===== src/rtl/cjb_alu_status_stage_v_pkg.sv =====
// Shared cjb definitions: fixed widths, CNVZ bit positions, condition-select encodings
// and the masked flag-merge helper used by the status register.
package cjb_alu_status_stage_v_pkg;

    localparam int DATA_W = 8;
    localparam int FLAG_W = 4;

    // Status/flag vectors are ordered {C,N,V,Z}
    localparam int FLAG_C = 3;
    localparam int FLAG_N = 2;
    localparam int FLAG_V = 1;
    localparam int FLAG_Z = 0;

    typedef enum logic [2:0] {
        COND_ALWAYS = 3'b000,
        COND_C      = 3'b001,
        COND_N      = 3'b010,
        COND_V      = 3'b011,
        COND_Z      = 3'b100,
        COND_NOT_Z  = 3'b101,
        COND_NOT_C  = 3'b110,
        COND_N_XOR_V = 3'b111
    } cond_sel_e;

    function automatic logic [FLAG_W-1:0] merge_flags(
        input logic [FLAG_W-1:0] cur,
        input logic [FLAG_W-1:0] upd,
        input logic [FLAG_W-1:0] we
    );
        return (cur & ~we) | (upd & we);
    endfunction

endpackage


===== src/rtl/cjb_cond_eval_v.sv =====
// Branch condition evaluation on the architectural status flags; purely combinational.
module cjb_cond_eval_v
    import cjb_alu_status_stage_v_pkg::*;
(
    input  logic [FLAG_W-1:0] Status_CNVZ,
    input  logic [2:0]        Cond_Sel,
    output logic              Cond_True
);

    always_comb begin
        Cond_True = 1'b0;
        case (cond_sel_e'(Cond_Sel))
            COND_ALWAYS:  Cond_True = 1'b1;
            COND_C:       Cond_True = Status_CNVZ[FLAG_C];
            COND_N:       Cond_True = Status_CNVZ[FLAG_N];
            COND_V:       Cond_True = Status_CNVZ[FLAG_V];
            COND_Z:       Cond_True = Status_CNVZ[FLAG_Z];
            COND_NOT_Z:   Cond_True = ~Status_CNVZ[FLAG_Z];
            COND_NOT_C:   Cond_True = ~Status_CNVZ[FLAG_C];
            COND_N_XOR_V: Cond_True = Status_CNVZ[FLAG_N] ^ Status_CNVZ[FLAG_V];
            default:      Cond_True = 1'b0;
        endcase
    end

endmodule


===== src/rtl/cjb_alu_status_stage_v.sv =====
// ALU result stage: 2-entry result FIFO plus CNVZ status register updated on push.
// Define CJB_SR_LOAD_EN to add a direct status-register load port (SR_Load/SR_Data).
module cjb_alu_status_stage_v
    import cjb_alu_status_stage_v_pkg::*;
(
    input  logic              Clock,
    input  logic              Reset,
    input  logic              In_Valid,
    output logic              In_Ready,
    input  logic [DATA_W-1:0] Arith_Result,
    input  logic [FLAG_W-1:0] Arith_CNVZ,
    input  logic [FLAG_W-1:0] Flag_WE,
    output logic              Out_Valid,
    input  logic              Out_Ready,
    output logic [DATA_W-1:0] Out_Result,
    output logic [FLAG_W-1:0] Status_CNVZ,
    input  logic [2:0]        Cond_Sel,
`ifdef CJB_SR_LOAD_EN
    input  logic              SR_Load,
    input  logic [FLAG_W-1:0] SR_Data,
`endif
    output logic              Cond_True
);

    logic [DATA_W-1:0] mem [2];
    logic              wr_ptr;
    logic              rd_ptr;
    logic [1:0]        count;
    logic [1:0]        count_next;
    logic              in_ready_q;
    logic              push;
    logic              pop;

    assign push = In_Valid & in_ready_q;
    assign pop  = Out_Valid & Out_Ready;

    always_comb begin
        count_next = count;
        case ({push, pop})
            2'b10:   count_next = count + 2'd1;
            2'b01:   count_next = count - 2'd1;
            default: count_next = count;
        endcase
    end

    always_ff @(posedge Clock) begin
        if (Reset) begin
            count      <= 2'd0;
            wr_ptr     <= 1'b0;
            rd_ptr     <= 1'b0;
            in_ready_q <= 1'b1;
        end else begin
            count      <= count_next;
            in_ready_q <= (count_next != 2'd2);
            if (push) wr_ptr <= ~wr_ptr;
            if (pop)  rd_ptr <= ~rd_ptr;
        end
    end

    // Storage needs no reset; occupancy is tracked solely by count
    always_ff @(posedge Clock) begin
        if (!Reset && push) mem[wr_ptr] <= Arith_Result;
    end

    always_ff @(posedge Clock) begin
        if (Reset) begin
            Status_CNVZ <= '0;
        end else begin
`ifdef CJB_SR_LOAD_EN
            if (SR_Load)
                Status_CNVZ <= SR_Data;
            else if (push)
                Status_CNVZ <= merge_flags(Status_CNVZ, Arith_CNVZ, Flag_WE);
`else
            if (push)
                Status_CNVZ <= merge_flags(Status_CNVZ, Arith_CNVZ, Flag_WE);
`endif
        end
    end

    assign In_Ready   = in_ready_q;
    assign Out_Valid  = (count != 2'd0);
    assign Out_Result = Out_Valid ? mem[rd_ptr] : '0;

    cjb_cond_eval_v u_cond_eval (
        .Status_CNVZ (Status_CNVZ),
        .Cond_Sel    (Cond_Sel),
        .Cond_True   (Cond_True)
    );

endmodule


===== config.mk =====
export PLATFORM = asap7
export DESIGN_NAME = cjb_alu_status_stage_v
export DESIGN_NICKNAME = d
export VERILOG_FILES = /design/src/rtl/cjb_alu_status_stage_v_pkg.sv /design/src/rtl/cjb_cond_eval_v.sv /design/src/rtl/cjb_alu_status_stage_v.sv
export SDC_FILE = /design/constraint.sdc
export NUM_CORES = 1
export LEC_CHECK = 0
export ABC_AREA = 0
export BUFFER_PORTS_ARGS = -buffer_cell BUFx2_ASAP7_75t_R
export CORE_UTILIZATION = 48
export CORNER = WC
export DETAILED_ROUTE_END_ITERATION = 6
export HOLD_SLACK_MARGIN = 12.0
export PLACE_DENSITY = 0.76
export SLEW_MARGIN = 5
export SYNTH_ARGS = -nofsm -noshare
export SYNTH_HDL_FRONTEND = slang
export SYNTH_SLANG_ARGS = --single-unit

===== constraint.sdc =====
# times in ps, capacitances in fF
create_clock -name Clock -period 320 [get_ports Clock]
set_input_delay 64 -clock Clock [delete_from_list [all_inputs] [get_ports Clock]]
set_output_delay 64 -clock Clock [all_outputs]
set_load 2 [all_outputs]

===== asap7_excerpts/config.mk =====
# Some lines of asap7/config.mk
# A value set with ?= is a default, which the design's own settings replace.
export DONT_USE_CELLS          = *x1p*_ASAP7* *xp*_ASAP7*
export DONT_USE_CELLS          += SDF* ICG*
export PLACE_DENSITY ?= 0.60
export MIN_ROUTING_LAYER       ?= M2
export MIN_CLK_ROUTING_LAYER   ?= M4
export MAX_ROUTING_LAYER       ?= M7

===== asap7_excerpts/tech.lef =====
# Some lines of asap7/lef/asap7_tech_1x_201209.lef
LAYER M2
  TYPE ROUTING ;
  DIRECTION HORIZONTAL ;
  WIDTH 0.018 ;
  PITCH 0.045 0.036 ;
END M2
LAYER M3
  TYPE ROUTING ;
  DIRECTION VERTICAL ;
  PITCH 0.036 ;
  WIDTH 0.018 ;
END M3
LAYER M4
  TYPE ROUTING ;
  DIRECTION HORIZONTAL ;
  PITCH 0.048 ;
  WIDTH 0.024 ;
END M4
LAYER M5
  TYPE ROUTING ;
  DIRECTION VERTICAL ;
  PITCH 0.048 ;
  WIDTH 0.024 ;
END M5
LAYER M6
  TYPE ROUTING ;
  DIRECTION HORIZONTAL ;
  PITCH 0.064 ;
  WIDTH 0.032 ;
END M6
LAYER M7
  TYPE ROUTING ;
  DIRECTION VERTICAL ;
  PITCH 0.064 ;
  WIDTH 0.032 ;
  TYPE ROUTING ;
  DIRECTION VERTICAL ;
END M7
# Some lines of asap7/lef/asap7sc7p5t_28_R_1x_220121a.lef
SITE asap7sc7p5t
  CLASS CORE ;
  SIZE 0.054 BY 0.270 ;
END asap7sc7p5t

===== asap7_excerpts/setRC.tcl =====
# Some lines of asap7/setRC.tcl
# Resistance in kohm and capacitance in fF, per um of wire. Final timing uses extracted values instead.
set_layer_rc -layer M2 -resistance 4.62311E-02 -capacitance 1.84542E-01
set_layer_rc -layer M3 -resistance 3.63251E-02 -capacitance 1.53955E-01
set_layer_rc -layer M4 -resistance 2.03083E-02 -capacitance 1.89434E-01
set_layer_rc -layer M5 -resistance 1.93005E-02 -capacitance 1.71593E-01
set_layer_rc -layer M6 -resistance 1.18619E-02 -capacitance 1.76146E-01
set_layer_rc -layer M7 -resistance 1.25311E-02 -capacitance 1.47030E-01
set_wire_rc -signal -resistance 3.23151E-02 -capacitance 1.73323E-01
set_wire_rc -clock -resistance 5.13971E-02 -capacitance 1.44549E-01

===== asap7_excerpts/cells.lib =====
/* Parts of the Liberty data used for synthesis and timing (excerpt, values as in the source). It
   holds, for a selection of cell families, the type with the most total area after synthesis (run
   1). Some cells of the worst setup path after layout (run 1) are included. Delay tables are given
   for some arcs of that path, cut to the rows and columns near its slews and loads. Where several
   tables fit an arc's edges, the slowest sets its delay; tables that set no delay on this path are
   left out. Units and nominal conditions, the same in each file, are given once. Other cells,
   attributes and tables are omitted. */
/* asap7/lib/NLDM/asap7sc7p5t_AO_RVT_SS_nldm_211120.lib.gz */
library (asap7sc7p5t_AO_RVT_SS_nldm_211120) {
  delay_model : table_lookup;
  capacitive_load_unit (1,ff);
  leakage_power_unit : "1pW";
  time_unit : "1ps";
  voltage_unit : "1V";
  nom_temperature : 100;
  nom_voltage : 0.63;
  operating_conditions (PVT_0P63V_100C) {
    process : 1;
    temperature : 100;
    voltage : 0.63;
  }
  lu_table_template (delay_template_7x7_x1) {
    variable_1 : input_net_transition;
    variable_2 : total_output_net_capacitance;
  }
  cell (AO221x1_ASAP7_75t_R) {
    area : 0.1458;
    pin (Y) {
      direction : output;
      function : "(A1 * A2) + (B1 * B2) + (C)";
      timing () {
        related_pin : "C";
        timing_sense : positive_unate;
        timing_type : combinational;
        when : "(A1 * !A2 * B1 * !B2)";
        cell_fall (delay_template_7x7_x1) {
          index_1 ("10, 20");
          index_2 ("0.72, 1.44");
          values ( \
            "45.744, 51.2952", \
            "47.9478, 53.4969" \
          );
        }
      }
    }
    pin (A1) {
      direction : input;
      capacitance : 0.437155;
    }
    pin (A2) {
      direction : input;
      capacitance : 0.404668;
    }
    pin (B1) {
      direction : input;
      capacitance : 0.483656;
    }
    pin (B2) {
      direction : input;
      capacitance : 0.451061;
    }
    pin (C) {
      direction : input;
      capacitance : 0.447895;
    }
  }
}
/* asap7/lib/NLDM/asap7sc7p5t_INVBUF_RVT_SS_nldm_220122.lib.gz */
library (asap7sc7p5t_INVBUF_RVT_SS_nldm_211120) {
  lu_table_template (delay_template_7x7_x1) {
    variable_1 : input_net_transition;
    variable_2 : total_output_net_capacitance;
  }
  cell (BUFx2_ASAP7_75t_R) {
    area : 0.0729;
    leakage_power () {
      value : 1885.9;
    }
    pin (Y) {
      direction : output;
      function : "A";
    }
    pin (A) {
      direction : input;
      capacitance : 0.5065;
    }
  }
  cell (BUFx3_ASAP7_75t_R) {
    area : 0.08748;
    pin (Y) {
      direction : output;
      function : "A";
      timing () {
        related_pin : "A";
        timing_sense : positive_unate;
        timing_type : combinational;
        cell_fall (delay_template_7x7_x1) {
          index_1 ("10, 20");
          index_2 ("1.44, 2.88, 5.76");
          values ( \
            "26.432, 29.8185, 35.4588", \
            "30.0864, 33.4763, 39.1304" \
          );
        }
      }
    }
    pin (A) {
      direction : input;
      capacitance : 0.587707;
    }
  }
  cell (INVx1_ASAP7_75t_R) {
    area : 0.04374;
    leakage_power () {
      value : 707.158;
    }
    pin (Y) {
      direction : output;
      function : "!A";
      timing () {
        related_pin : "A";
        timing_sense : negative_unate;
        timing_type : combinational;
        cell_fall (delay_template_7x7_x1) {
          index_1 ("10, 20, 40");
          index_2 ("0.72, 1.44");
          values ( \
            "10.0385, 13.475", \
            "13.3213, 17.2632", \
            "17.9629, 23.5335" \
          );
        }
      }
    }
    pin (A) {
      direction : input;
      capacitance : 0.578766;
    }
  }
}
/* asap7/lib/NLDM/asap7sc7p5t_OA_RVT_SS_nldm_211120.lib.gz */
library (asap7sc7p5t_OA_RVT_SS_nldm_211120) {
  lu_table_template (delay_template_7x7_x1) {
    variable_1 : input_net_transition;
    variable_2 : total_output_net_capacitance;
  }
  cell (OA211x2_ASAP7_75t_R) {
    area : 0.11664;
    pin (Y) {
      direction : output;
      function : "(A1 * B * C) + (A2 * B * C)";
      timing () {
        related_pin : "B";
        timing_sense : positive_unate;
        timing_type : combinational;
        when : "(A1 * A2 * C)";
        cell_fall (delay_template_7x7_x1) {
          index_1 ("10, 20");
          index_2 ("1.44, 2.88");
          values ( \
            "54.3689, 60.5942", \
            "57.5715, 63.7942" \
          );
        }
      }
    }
    pin (A1) {
      direction : input;
      capacitance : 0.452518;
    }
    pin (A2) {
      direction : input;
      capacitance : 0.481403;
    }
    pin (B) {
      direction : input;
      capacitance : 0.364942;
    }
    pin (C) {
      direction : input;
      capacitance : 0.375156;
    }
  }
  cell (OA21x2_ASAP7_75t_R) {
    area : 0.10206;
    leakage_power () {
      value : 2495.68;
    }
    pin (Y) {
      direction : output;
      function : "(A1 * B) + (A2 * B)";
    }
    pin (A1) {
      direction : input;
      capacitance : 0.513005;
    }
    pin (A2) {
      direction : input;
      capacitance : 0.542924;
    }
    pin (B) {
      direction : input;
      capacitance : 0.531608;
    }
  }
}
/* asap7/lib/NLDM/asap7sc7p5t_SEQ_RVT_SS_nldm_220123.lib */
library (asap7sc7p5t_SEQ_RVT_SS_nldm_220123) {
  lu_table_template (delay_template_7x7) {
    variable_1 : input_net_transition;
    variable_2 : total_output_net_capacitance;
  }
  cell (DFFHQNx1_ASAP7_75t_R) {
    area : 0.2916;
    leakage_power () {
      value : 3148.24;
    }
    pin (QN) {
      direction : output;
      function : "IQN";
      timing () {
        related_pin : "CLK";
        timing_sense : non_unate;
        timing_type : rising_edge;
        cell_rise (delay_template_7x7) {
          index_1 ("40, 80, 160");
          index_2 ("0.72, 1.44, 2.88");
          values ( \
            "81.1795, 88.81, 101.323", \
            "91.51, 99.1698, 111.686", \
            "106.218, 113.873, 126.389" \
          );
        }
      }
    }
    pin (CLK) {
      direction : input;
      capacitance : 0.446638;
    }
    pin (D) {
      direction : input;
      capacitance : 0.524726;
    }
    ff (IQN,IQNN) {
      clocked_on : "CLK";
      next_state : "!D";
    }
  }
}
/* asap7/lib/NLDM/asap7sc7p5t_SIMPLE_RVT_SS_nldm_211120.lib.gz */
library (asap7sc7p5t_SIMPLE_RVT_SS_nldm_211120) {
  cell (NAND2x1_ASAP7_75t_R) {
    area : 0.08748;
    leakage_power () {
      value : 1019.9;
    }
    pin (Y) {
      direction : output;
      function : "(!A) + (!B)";
    }
    pin (A) {
      direction : input;
      capacitance : 0.924899;
    }
    pin (B) {
      direction : input;
      capacitance : 0.924444;
    }
  }
}

=== Cells and area after synthesis (run 1), for the excerpt's cell types ===
{| class="wikitable"
|+ Cells by type
! cell type !! number !! area (sq um)
|-
| DFFHQNx1 || 26 || 7.582
|-
| NAND2x1 || 30 || 2.624
|-
| OA21x2 || 18 || 1.837
|-
| OA211x2 || 13 || 1.516
|-
| BUFx2 || 13 || 0.948
|-
| INVx1 || 20 || 0.875
|-
| AO221x1 || 1 || 0.146
|-
| BUFx3 || 1 || 0.087
|-
| types not in the excerpt (20) || 40 || 4.461
|-
| total || 162 || 20.077
|}

=== Slew, load and delay along the final worst setup path (run 1) ===
Loads are pin plus wire capacitance. Wire resistance can move a delay away from a plain table lookup.

* Kind: reg-to-output
* Clock arrival at the launching flip-flop: 73.4 ps

{| class="wikitable"
|+ Arc by arc
! cell type !! arc !! edge in and out !! wire delay to the input (ps) !! input slew (ps) !! load (fF) !! cell delay (ps) !! arrival at the output (ps)
|-
| DFFHQNx1 || CLK -> QN || rise -> rise || 0.0 || 65.4 || 1.39 || 94.8 || 168.2
|-
| INVx1 || A -> Y || rise -> fall || 0.1 || 38.0 || 1.27 || 21.5 || 189.8
|-
| OR3x1 || A -> Y || fall -> fall || 0.1 || 22.3 || 0.63 || 43.1 || 233.1
|-
| OA211x2 || B -> Y || fall -> fall || 0.1 || 17.6 || 0.58 || 53.1 || 286.2
|-
| AO221x1 || C -> Y || fall -> fall || 0.0 || 19.9 || 0.65 || 47.4 || 333.7
|-
| BUFx3 || A -> Y || fall -> fall || 0.1 || 18.2 || 2.29 || 31.3 || 365.0
|}

* Arrival: 365.3 ps
* Required time: 256.0 ps
* Slack: -109.3 ps

==> results.cfg, run 1 <==
[cells_and_area]
mostFrequentLayoutCells = BUFx2 (48), NAND2x1 (28), DFFHQNx1 (26), INVx1 (19), OA21x2 (18)
nets = 237
diodes = 0
final_common_cell = BUFx2
final_util_pct = 64.7
fin_cells = 259
drive_gt1_share_pct = 54.5
areaGrowthSynthToFinish_pct = 28.7

[setup_path]
cp_data_arrival_time_ps = 365
path_class = flop to output pin
critPathMaxFanout = 2
worstPathRequired_ps = 256
crit_path_start_kind = flop
end_kind = output pin
crit_start = Status_CNVZ[3]$_SDFFE_PP0P_
reg2reg_from = In_Ready$_SDFF_PP1_
r2r_cells = 5
reg2reg_slack_ps = 1

[clocking]
cts_buffer_depth = 2
tritoncts = done
clock_latency_ps = 74
cts.clk_slew.worst_paths_ps = 65
htree_num_levels = 1
cts_made_buffers = 3
clkSinkCount = 26
cts-root-buf = BUFx2

[min_path]
hold_start = Arith_Result[7]
hp-class = primary input to flop
holdPathStages = 2

[sta]
period_share_pct = 134
period_minus_slack_ps = 429
slew-limit-headroom_pct = 74.0
finalSetupViolCount = 10
grt_setup_unrepaired = yes
final_max_slew_viol_count = 0
max_slew.worst_pin.slew_ps = 83.2
layout_setup_ws_ps = -109
fin_skew_ps = 7.71
hold_violations = 0
max_freq_mhz = 2330

[placed_design]
dp.cells = 236
preCtsSetupSlack_ps = -33.9
dp_hpwl_um = 269
port_buffers = 37
place.gp.congestion = 0.516

[global_routing]
gr-max-usage-layer = M3
grt_use_m3_pct = 13.2
overflow = 0
grt_max_degree = 17
use_m2_pct = 12.0
grtUsagem4_pct = 2.22
grtUsageTotal_pct = 6.21
grt_pass1_wl_um = 562
first_global_vias = 1405

[detailed_routing]
drc = 0
viasPerCell = 5.66
vias = 1466
first_iter_violations = 32
ant_nets = 0
drt_first_pass_iters = 3
post_drt_wl_per_cell_um = 1.36
wl_um = 352

[power]
power.density_mw_per_mm2 = 8700
p_leak_nw = 330
p_clk_share_pct = 13.7
p_seq_share_pct = 49.3
power.switching_mw = 0.0646
irDropWorstVdd_v = 0.00281
comb_power_share_pct = 36.9
p_int_mw = 0.160
p_total_mw = 0.225
switching_share_pct = 28.7

[synthesis]
yosysSeqAreaShare_pct = 37.8
ys_types = 28
netlist_area_um2 = 20.1
synthCells = 162
syn_nets = 185
syn_area_per_cell_um2 = 0.124
yosys_warnings = 1
synth.ff_latch_count = 26

[die]
rows = 23
core_area_um2 = 39.9
initial_core_util_pct = 50.3
fp.dieH_um = 8.47
io_pins = 38
die_w_um = 8.47
die_area_um2 = 71.7

[outcome]
outcome = finished, violations left
violations = negative setup slack

[job]
drv_cap = 0
==> cell usage after synthesis <==
master    instances  share of area (%)
AND2x2            5                2.2
AND2x4            1               0.73
AND3x1            3                1.3
AND4x1            1               0.51
AND5x1            1               0.58
AO21x1            8                3.5
AO221x1           1               0.73
AO32x1            1               0.58
AOI21x1           2                1.2
BUFx12f           2                2.6
BUFx2            13                4.7
BUFx3             1               0.44
BUFx6f            2                1.5
DFFHQNx1         26                 38
INVx1            20                4.4
INVx2             1               0.29
INVx3             1               0.36
NAND2x1          30                 13
NAND2x2           1               0.73
NOR2x1            1               0.44
OA211x2          13                7.6
OA21x2           18                9.2
OAI21x1           1               0.58
OR2x2             1               0.44
OR3x1             2               0.87
OR4x1             3                1.5
XNOR2x2           2                1.6
XOR2x2            1               0.80
==> path summary, 6_finish.rpt <==
kind | end
worst max register to register | mem[0][6]$_DFFE_PP_
worst min-delay path | mem[1][7]$_DFFE_PP_
worst min register to register | mem[1][7]$_DFFE_PP_
worst max-delay path | Cond_True
==> timing repair <==
| action | in CTS | in global routing |
|---|---|---|
| endpoints found under the setup margin | 14 | 32 |
| hold buffers | 0 | 8 |
| cloned | 1 | 0 |
| setup buffers | 7 | 5 |
| resized for setup | 26 | 4 |
| endpoints found under the hold margin | 0 | 14 |
| pin swaps | 9 | 1 |
==> logic make-up after synthesis <==
logic type / count (synthesis) / synth area share, %
AND/OR/NAND/NOR: 49 / 22.4
AO/OA/AOI/OAI: 44 / 23.2
buffers and inverters: 40 / 14.2
flip-flops: 26 / 37.8
XOR/XNOR: 3 / 2.40
==> routing by layer <==
layer,up-vias,wire length [um],share of wire [%]
M7,-,0,0
M6,0,0,0
M5,0,25,7.1
M4,27,26,7.4
M3,73,171,49
M2,742,129,37
M1,624,-,-
==> per-stage QoR <==
step / hold slack (ps) / setup TNS [ps] / instance area (um2)
floorplan: 72.8 / 0 / 20.1
global route: 12.1 / -830 / 25.8
CTS: 12.7 / -603 / 24.7
global placement: 97.2 / -28.0 / 23.1
finish: 17.6 / -625 / 25.8
detailed placement: 97.3 / -33.9 / 23.1
==> state kept, by name, summed over array words and instances (netlist names), named ones only <==
register     count
In_Ready         1
wr_ptr           1
rd_ptr           1
mem             16
Status_CNVZ      4
count            2
==> power by group through the flow <==
stage	sequential (mW)	combinational [mW]	clock [mW]
2_1_floorplan	0.113	0.0607	0
3_3_place_gp	0.113	0.0694	0
3_5_place_dp	0.114	0.0709	0
4_1_cts	0.111	0.0799	0.0315
5_1_grt	0.112	0.0867	0.0339
6_report	0.111	0.0830	0.0309
==> critical path: stages, from the launching register on <==
cell	delay, ps
DFFHQNx1	95
INVx1	22
OR3x1	43
OA211x2	53
AO221x1	47
BUFx3	31
==> final cells by class <==
type / instances / area [um2]
Tap cell: 46 / 1.34
Clock buffer: 3 / 0.219
Sequential cell: 26 / 7.58
Timing Repair Buffer: 65 / 5.85
Inverter: 22 / 1.02
Clock inverter: 1 / 0.0729
Multi-Input combinational cell: 96 / 9.75
Fill cell: 211 / 14.1
Power figures use the tool's default switching activity.
==> run 2: changes to the inputs <==
--- a/config.mk
+++ b/config.mk
@@ -7,7 +7,7 @@
 export LEC_CHECK = 0
 export ABC_AREA = 0
 export BUFFER_PORTS_ARGS = -buffer_cell BUFx2_ASAP7_75t_R
-export CORE_UTILIZATION = 48
+export CORE_UTILIZATION = 50
 export CORNER = WC
 export DETAILED_ROUTE_END_ITERATION = 6
 export HOLD_SLACK_MARGIN = 12.0
==> constraint.sdc (replaced) <==
# times in ps, capacitances in fF
create_clock -name Clock -period 530 [get_ports Clock]
set_input_delay 106 -clock Clock [delete_from_list [all_inputs] [get_ports Clock]]
set_output_delay 106 -clock Clock [all_outputs]
set_load 2 [all_outputs]
==> run 2 against run 1 <==
Compared with the run above: the run now ends clean; non-clock buffer count decreased by 28; hold slack improved by 40 ps; flip-flop and latch count unchanged; largest cell class unchanged; largest power group unchanged; highest routed layer unchanged.
==> results.cfg, run 2 (synthesis gave the netlist of run 1 again) <==
[outcome]
outcome = completed

[sta]
slew-limit-headroom_pct = 30.7
finalSetupViolCount = 0
fin_setup_tns_ps = 0
final_max_slew_viol_count = 0
fin_skew_ps = 7.49
period_minus_slack_ps = 486
max_freq_mhz = 2060
max_slew.worst_pin.slew_ps = 222
hold_violations = 0
grt_setup_unrepaired = no
period_share_pct = 91.7
holdWs_ps = 57.3

[setup_path]
reg2reg_from = In_Ready$_SDFF_PP1_
worst_path_max_delay_cell = DFFHQNx1
path_cells = NAND2x1 -> OA211x2 -> BUFx2
r2r-end = mem[0][5]$_DFFE_PP_
r2r_cells = 3
max_stage_delay_ps = 177
worst-path-buf-inv = 1
crit_family = flip-flops
cp_data_arrival_time_ps = 380
path_class = flop to output pin
end_kind = output pin
reg2reg_slack_ps = 174
critPathMaxFanout = 16
worstPathRequired_ps = 424
crit_path_start_kind = flop

[detailed_routing]
wl_m2_um = 115
post_drt_wl_per_cell_um = 1.36
wl_um = 314
wl_m3_um = 147
dr_wl_m4_um = 29
drc = 0
vias = 1368
ant_nets = 0
viasPerCell = 5.92
highest_layer = M5
first_iter_violations = 12
drt_first_pass_iters = 2

[power]
irDropWorstVdd_v = 0.00179
power.density_mw_per_mm2 = 5580
p_leak_nw = 246
p_total_mw = 0.126

[cells_and_area]
areaGrowthSynthToFinish_pct = 12.3
nets = 209
final_util_pct = 58.0
final_common_cell = BUFx2
largest_reg_flops = 16
top_register = mem
diodes = 0
mostFrequentLayoutCells = BUFx2 (40), NAND2x1 (30), DFFHQNx1 (26), INVx1 (20), OA21x2 (18)
top_regs = mem x16, Status_CNVZ x4, count x2
drive_gt1_share_pct = 45.9

[clocking]
cts_setup_buffers = 0
cts_resized = 0
cts_buffer_depth = 2
clkSinkCount = 26
cts_hold_buf = 0
clock_latency_ps = 74
cts.clk_slew.worst_paths_ps = 65
htree_num_levels = 1
tritoncts = done
cts_made_buffers = 3
cts-root-buf = BUFx2

[job]
drv_cap = 0

[global_routing]
grt_max_degree = 17
grt_pass1_wl_um = 524
first_global_vias = 1336
grtUsageTotal_pct = 5.87
overflow = 0

[min_path]
hold_start = Reset
hold_end = In_Ready$_SDFF_PP1_
holdPathStages = 2
hp-class = primary input to flop

[placed_design]
place.gp.congestion = 0.476
port_buffers = 37
dp_hpwl_um = 248

[die]
die_w_um = 8.34
rows = 23
core_area_um2 = 38.9
initial_core_util_pct = 51.6
fp.dieH_um = 8.34
die_area_um2 = 69.5
io_pins = 38
-- run 2: how the worst max path moves through the flow --
stage | start | end | depth (start not counted)
after floorplan | Cond_Sel[0] | Cond_True | 4
after global placement | Cond_Sel[0] | Cond_True | 6
after detailed placement | Cond_Sel[0] | Cond_True | 6
after CTS | flop | Out_Result[3] | 3
after global routing | flop | Out_Result[5] | 3
final | flop | Out_Result[5] | 3
-- run 2: cell type report --
type,instances,area (um2)
Timing Repair Buffer,37,2.70
Sequential cell,26,7.58
Clock buffer,3,0.219
Clock inverter,1,0.0729
Inverter,22,1.01
Tap cell,46,1.34
Multi-Input combinational cell,96,9.64
Fill cell,216,16.3
-- run 2: stage by stage --
step                area (um2)  setup slack [ps]  cells
global route              22.6              26.5    231
CTS                       22.6              40.0    231
floorplan                 20.1               156    162
finish                    22.6              44.0    231
global placement          22.3              95.4    227
detailed placement        22.3              90.6    227
-- run 2: power by group --
group	internal, mW	switching, mW
clock network	0.00529	0.0131
logic	0.0239	0.0155
registers	0.0602	0.00766
-- run 2: layer usage --
layer | track usage, % | vias to the layer above
M5 | 2.73 | 0
M6 | 0 | 0
M1 | - | 568
M4 | 2.36 | 24
M7 | 0 | -
M3 | 11.8 | 72
M2 | 11.8 | 704
==> run 3: changes to the inputs <==
--- a/config.mk
+++ b/config.mk
@@ -12,6 +12,7 @@
 export DETAILED_ROUTE_END_ITERATION = 6
 export HOLD_SLACK_MARGIN = 12.0
 export PLACE_DENSITY = 0.76
+export REMOVE_ABC_BUFFERS = 1
 export SLEW_MARGIN = 5
 export SYNTH_ARGS = -nofsm -noshare
 export SYNTH_HDL_FRONTEND = slang
==> run 3 against run 2 <==
Compared with the run above: total power rose by 1.0%; flip-flop and latch count unchanged; global-route usage rose by 0.64 points; fmax decreased by 0.89%; first-iteration DRC count rose to 2.5 times the previous value; final cell count unchanged; routed wire length rose by 8.6%; critical path depth unchanged; clock power rose by 4%; clock-buffer cell count stayed put; critical path type unchanged; largest power group unchanged; highest routed layer unchanged.
==> results.cfg, run 3 (synthesis gave the netlist of run 1 again) <==
[outcome]
outcome = completed

[detailed_routing]
wl_um = 341
drt_first_pass_iters = 3
first_iter_violations = 30
drc = 0
viasPerCell = 6.06
ant_nets = 0
post_drt_wl_per_cell_um = 1.48
vias = 1399

[sta]
final_max_slew_viol_count = 0
finalSetupViolCount = 0
hold_violations = 0
period_minus_slack_ps = 490
layout_setup_ws_ps = 39.6
grt_setup_unrepaired = no
fin_skew_ps = 6.13
max_freq_mhz = 2040
slew-limit-headroom_pct = 32.7
period_share_pct = 92.5
max_slew.worst_pin.slew_ps = 215
fin_setup_tns_ps = 0

[clocking]
clkSinkCount = 26
cts.clk_slew.worst_paths_ps = 71
cts_buffer_depth = 2
clock_latency_ps = 76
tritoncts = done
htree_num_levels = 1
cts_made_buffers = 3
cts_hold_buf = 0
cts_resized = 0
cts-root-buf = BUFx2
cts_setup_buffers = 0

[cells_and_area]
top_regs = mem x16, Status_CNVZ x4, count x2
areaGrowthSynthToFinish_pct = 12.3
multi_input_area_um2 = 9.64
ff_latch_area_um2 = 7.58
nets = 209
final_common_cell = BUFx2
fill_cells = 214
largest_reg_flops = 16
top_register = mem
mostFrequentLayoutCells = BUFx2 (40), NAND2x1 (30), DFFHQNx1 (26), INVx1 (20), OA21x2 (18)
diodes = 0
drive_gt1_share_pct = 45.9
finish.instance_area_um2 = 22.6

[die]
core_area_um2 = 38.9
die_w_um = 8.34
die_area_um2 = 69.5
io_pins = 38
fp.dieH_um = 8.34
initial_core_util_pct = 51.6
rows = 23

[setup_path]
path_cells = NAND2x1 -> OA211x2 -> BUFx2
path_class = flop to output pin
worst_path_max_delay_cell = DFFHQNx1
end_kind = output pin
crit_family = flip-flops
worstPathRequired_ps = 424
max_stage_delay_ps = 177
cp_data_arrival_time_ps = 384
crit_path_start_kind = flop
critPathMaxFanout = 16
reg2reg_slack_ps = 177
worst-path-buf-inv = 1

[min_path]
hp-class = primary input to flop

[power]
p_total_mw = 0.127
irDropWorstVdd_v = 0.00167
p_leak_nw = 246
power.density_mw_per_mm2 = 5640

[placed_design]
preCtsSetupSlack_ps = 91.6
port_buffers = 37
place.gp.congestion = 0.490
placed_area_um2 = 22.3
dp_hpwl_um = 271

[global_routing]
first_global_vias = 1423
grtUsageTotal_pct = 6.51
grt_max_degree = 17
overflow = 0
grt_pass1_wl_um = 571

[job]
drv_cap = 0
run 3: worst paths after layout:
path | startpoint | to | depth (start not counted)
hold / removal | Arith_Result[2] | mem[0][2]$_DFFE_PP_ | 2
setup reg to reg | In_Ready$_SDFF_PP1_ | mem[1][3]$_DFFE_PP_ | 3
hold reg to reg | mem[1][6]$_DFFE_PP_ | mem[1][6]$_DFFE_PP_ | 2
setup / recovery | flop | Out_Result[7] | 3
run 3: per-layer routing:
layer | vias to the layer above | wire (um) | global-route usage, %
M7 | - | 0 | 0
M6 | 0 | 0 | 0
M5 | 0 | 29 | 3.37
M4 | 31 | 32 | 2.96
M3 | 85 | 164 | 13.5
M2 | 715 | 114 | 12.0
M1 | 568 | - | -
run 3: area by class of cell:
cell class / count / share of cell area (%)
multi-input combinational: 96 / 42.7
clock buffer: 3 / 0.970
clock inverter: 1 / 0.323
timing repair buffer: 37 / 12.0
sequential: 26 / 33.6
tap: 46 / 5.95
inverter: 22 / 4.46
run 3: stage by stage:
step / std cells / hold slack (ps) / utilization [%]
4_1_cts: 231 / 51.3 / 58.0
5_1_grt: 231 / 47.7 / 58.0
6_report: 231 / 53.7 / 58.0
3_3_place_gp: 227 / 97.1 / 57.2
2_1_floorplan: 144 / 95.5 / -
3_5_place_dp: 227 / 97.1 / 57.2
run 3: report_power, final:
part | internal (mW) | leakage (nW) | switching [mW] | total (mW)
registers | 0.0603 | 80.2 | 0.00782 | 0.0682
clock network | 0.00530 | 3.89 | 0.0139 | 0.0192
logic | 0.0239 | 162 | 0.0159 | 0.0399
total | 0.0895 | 246 | 0.0376 | 0.127
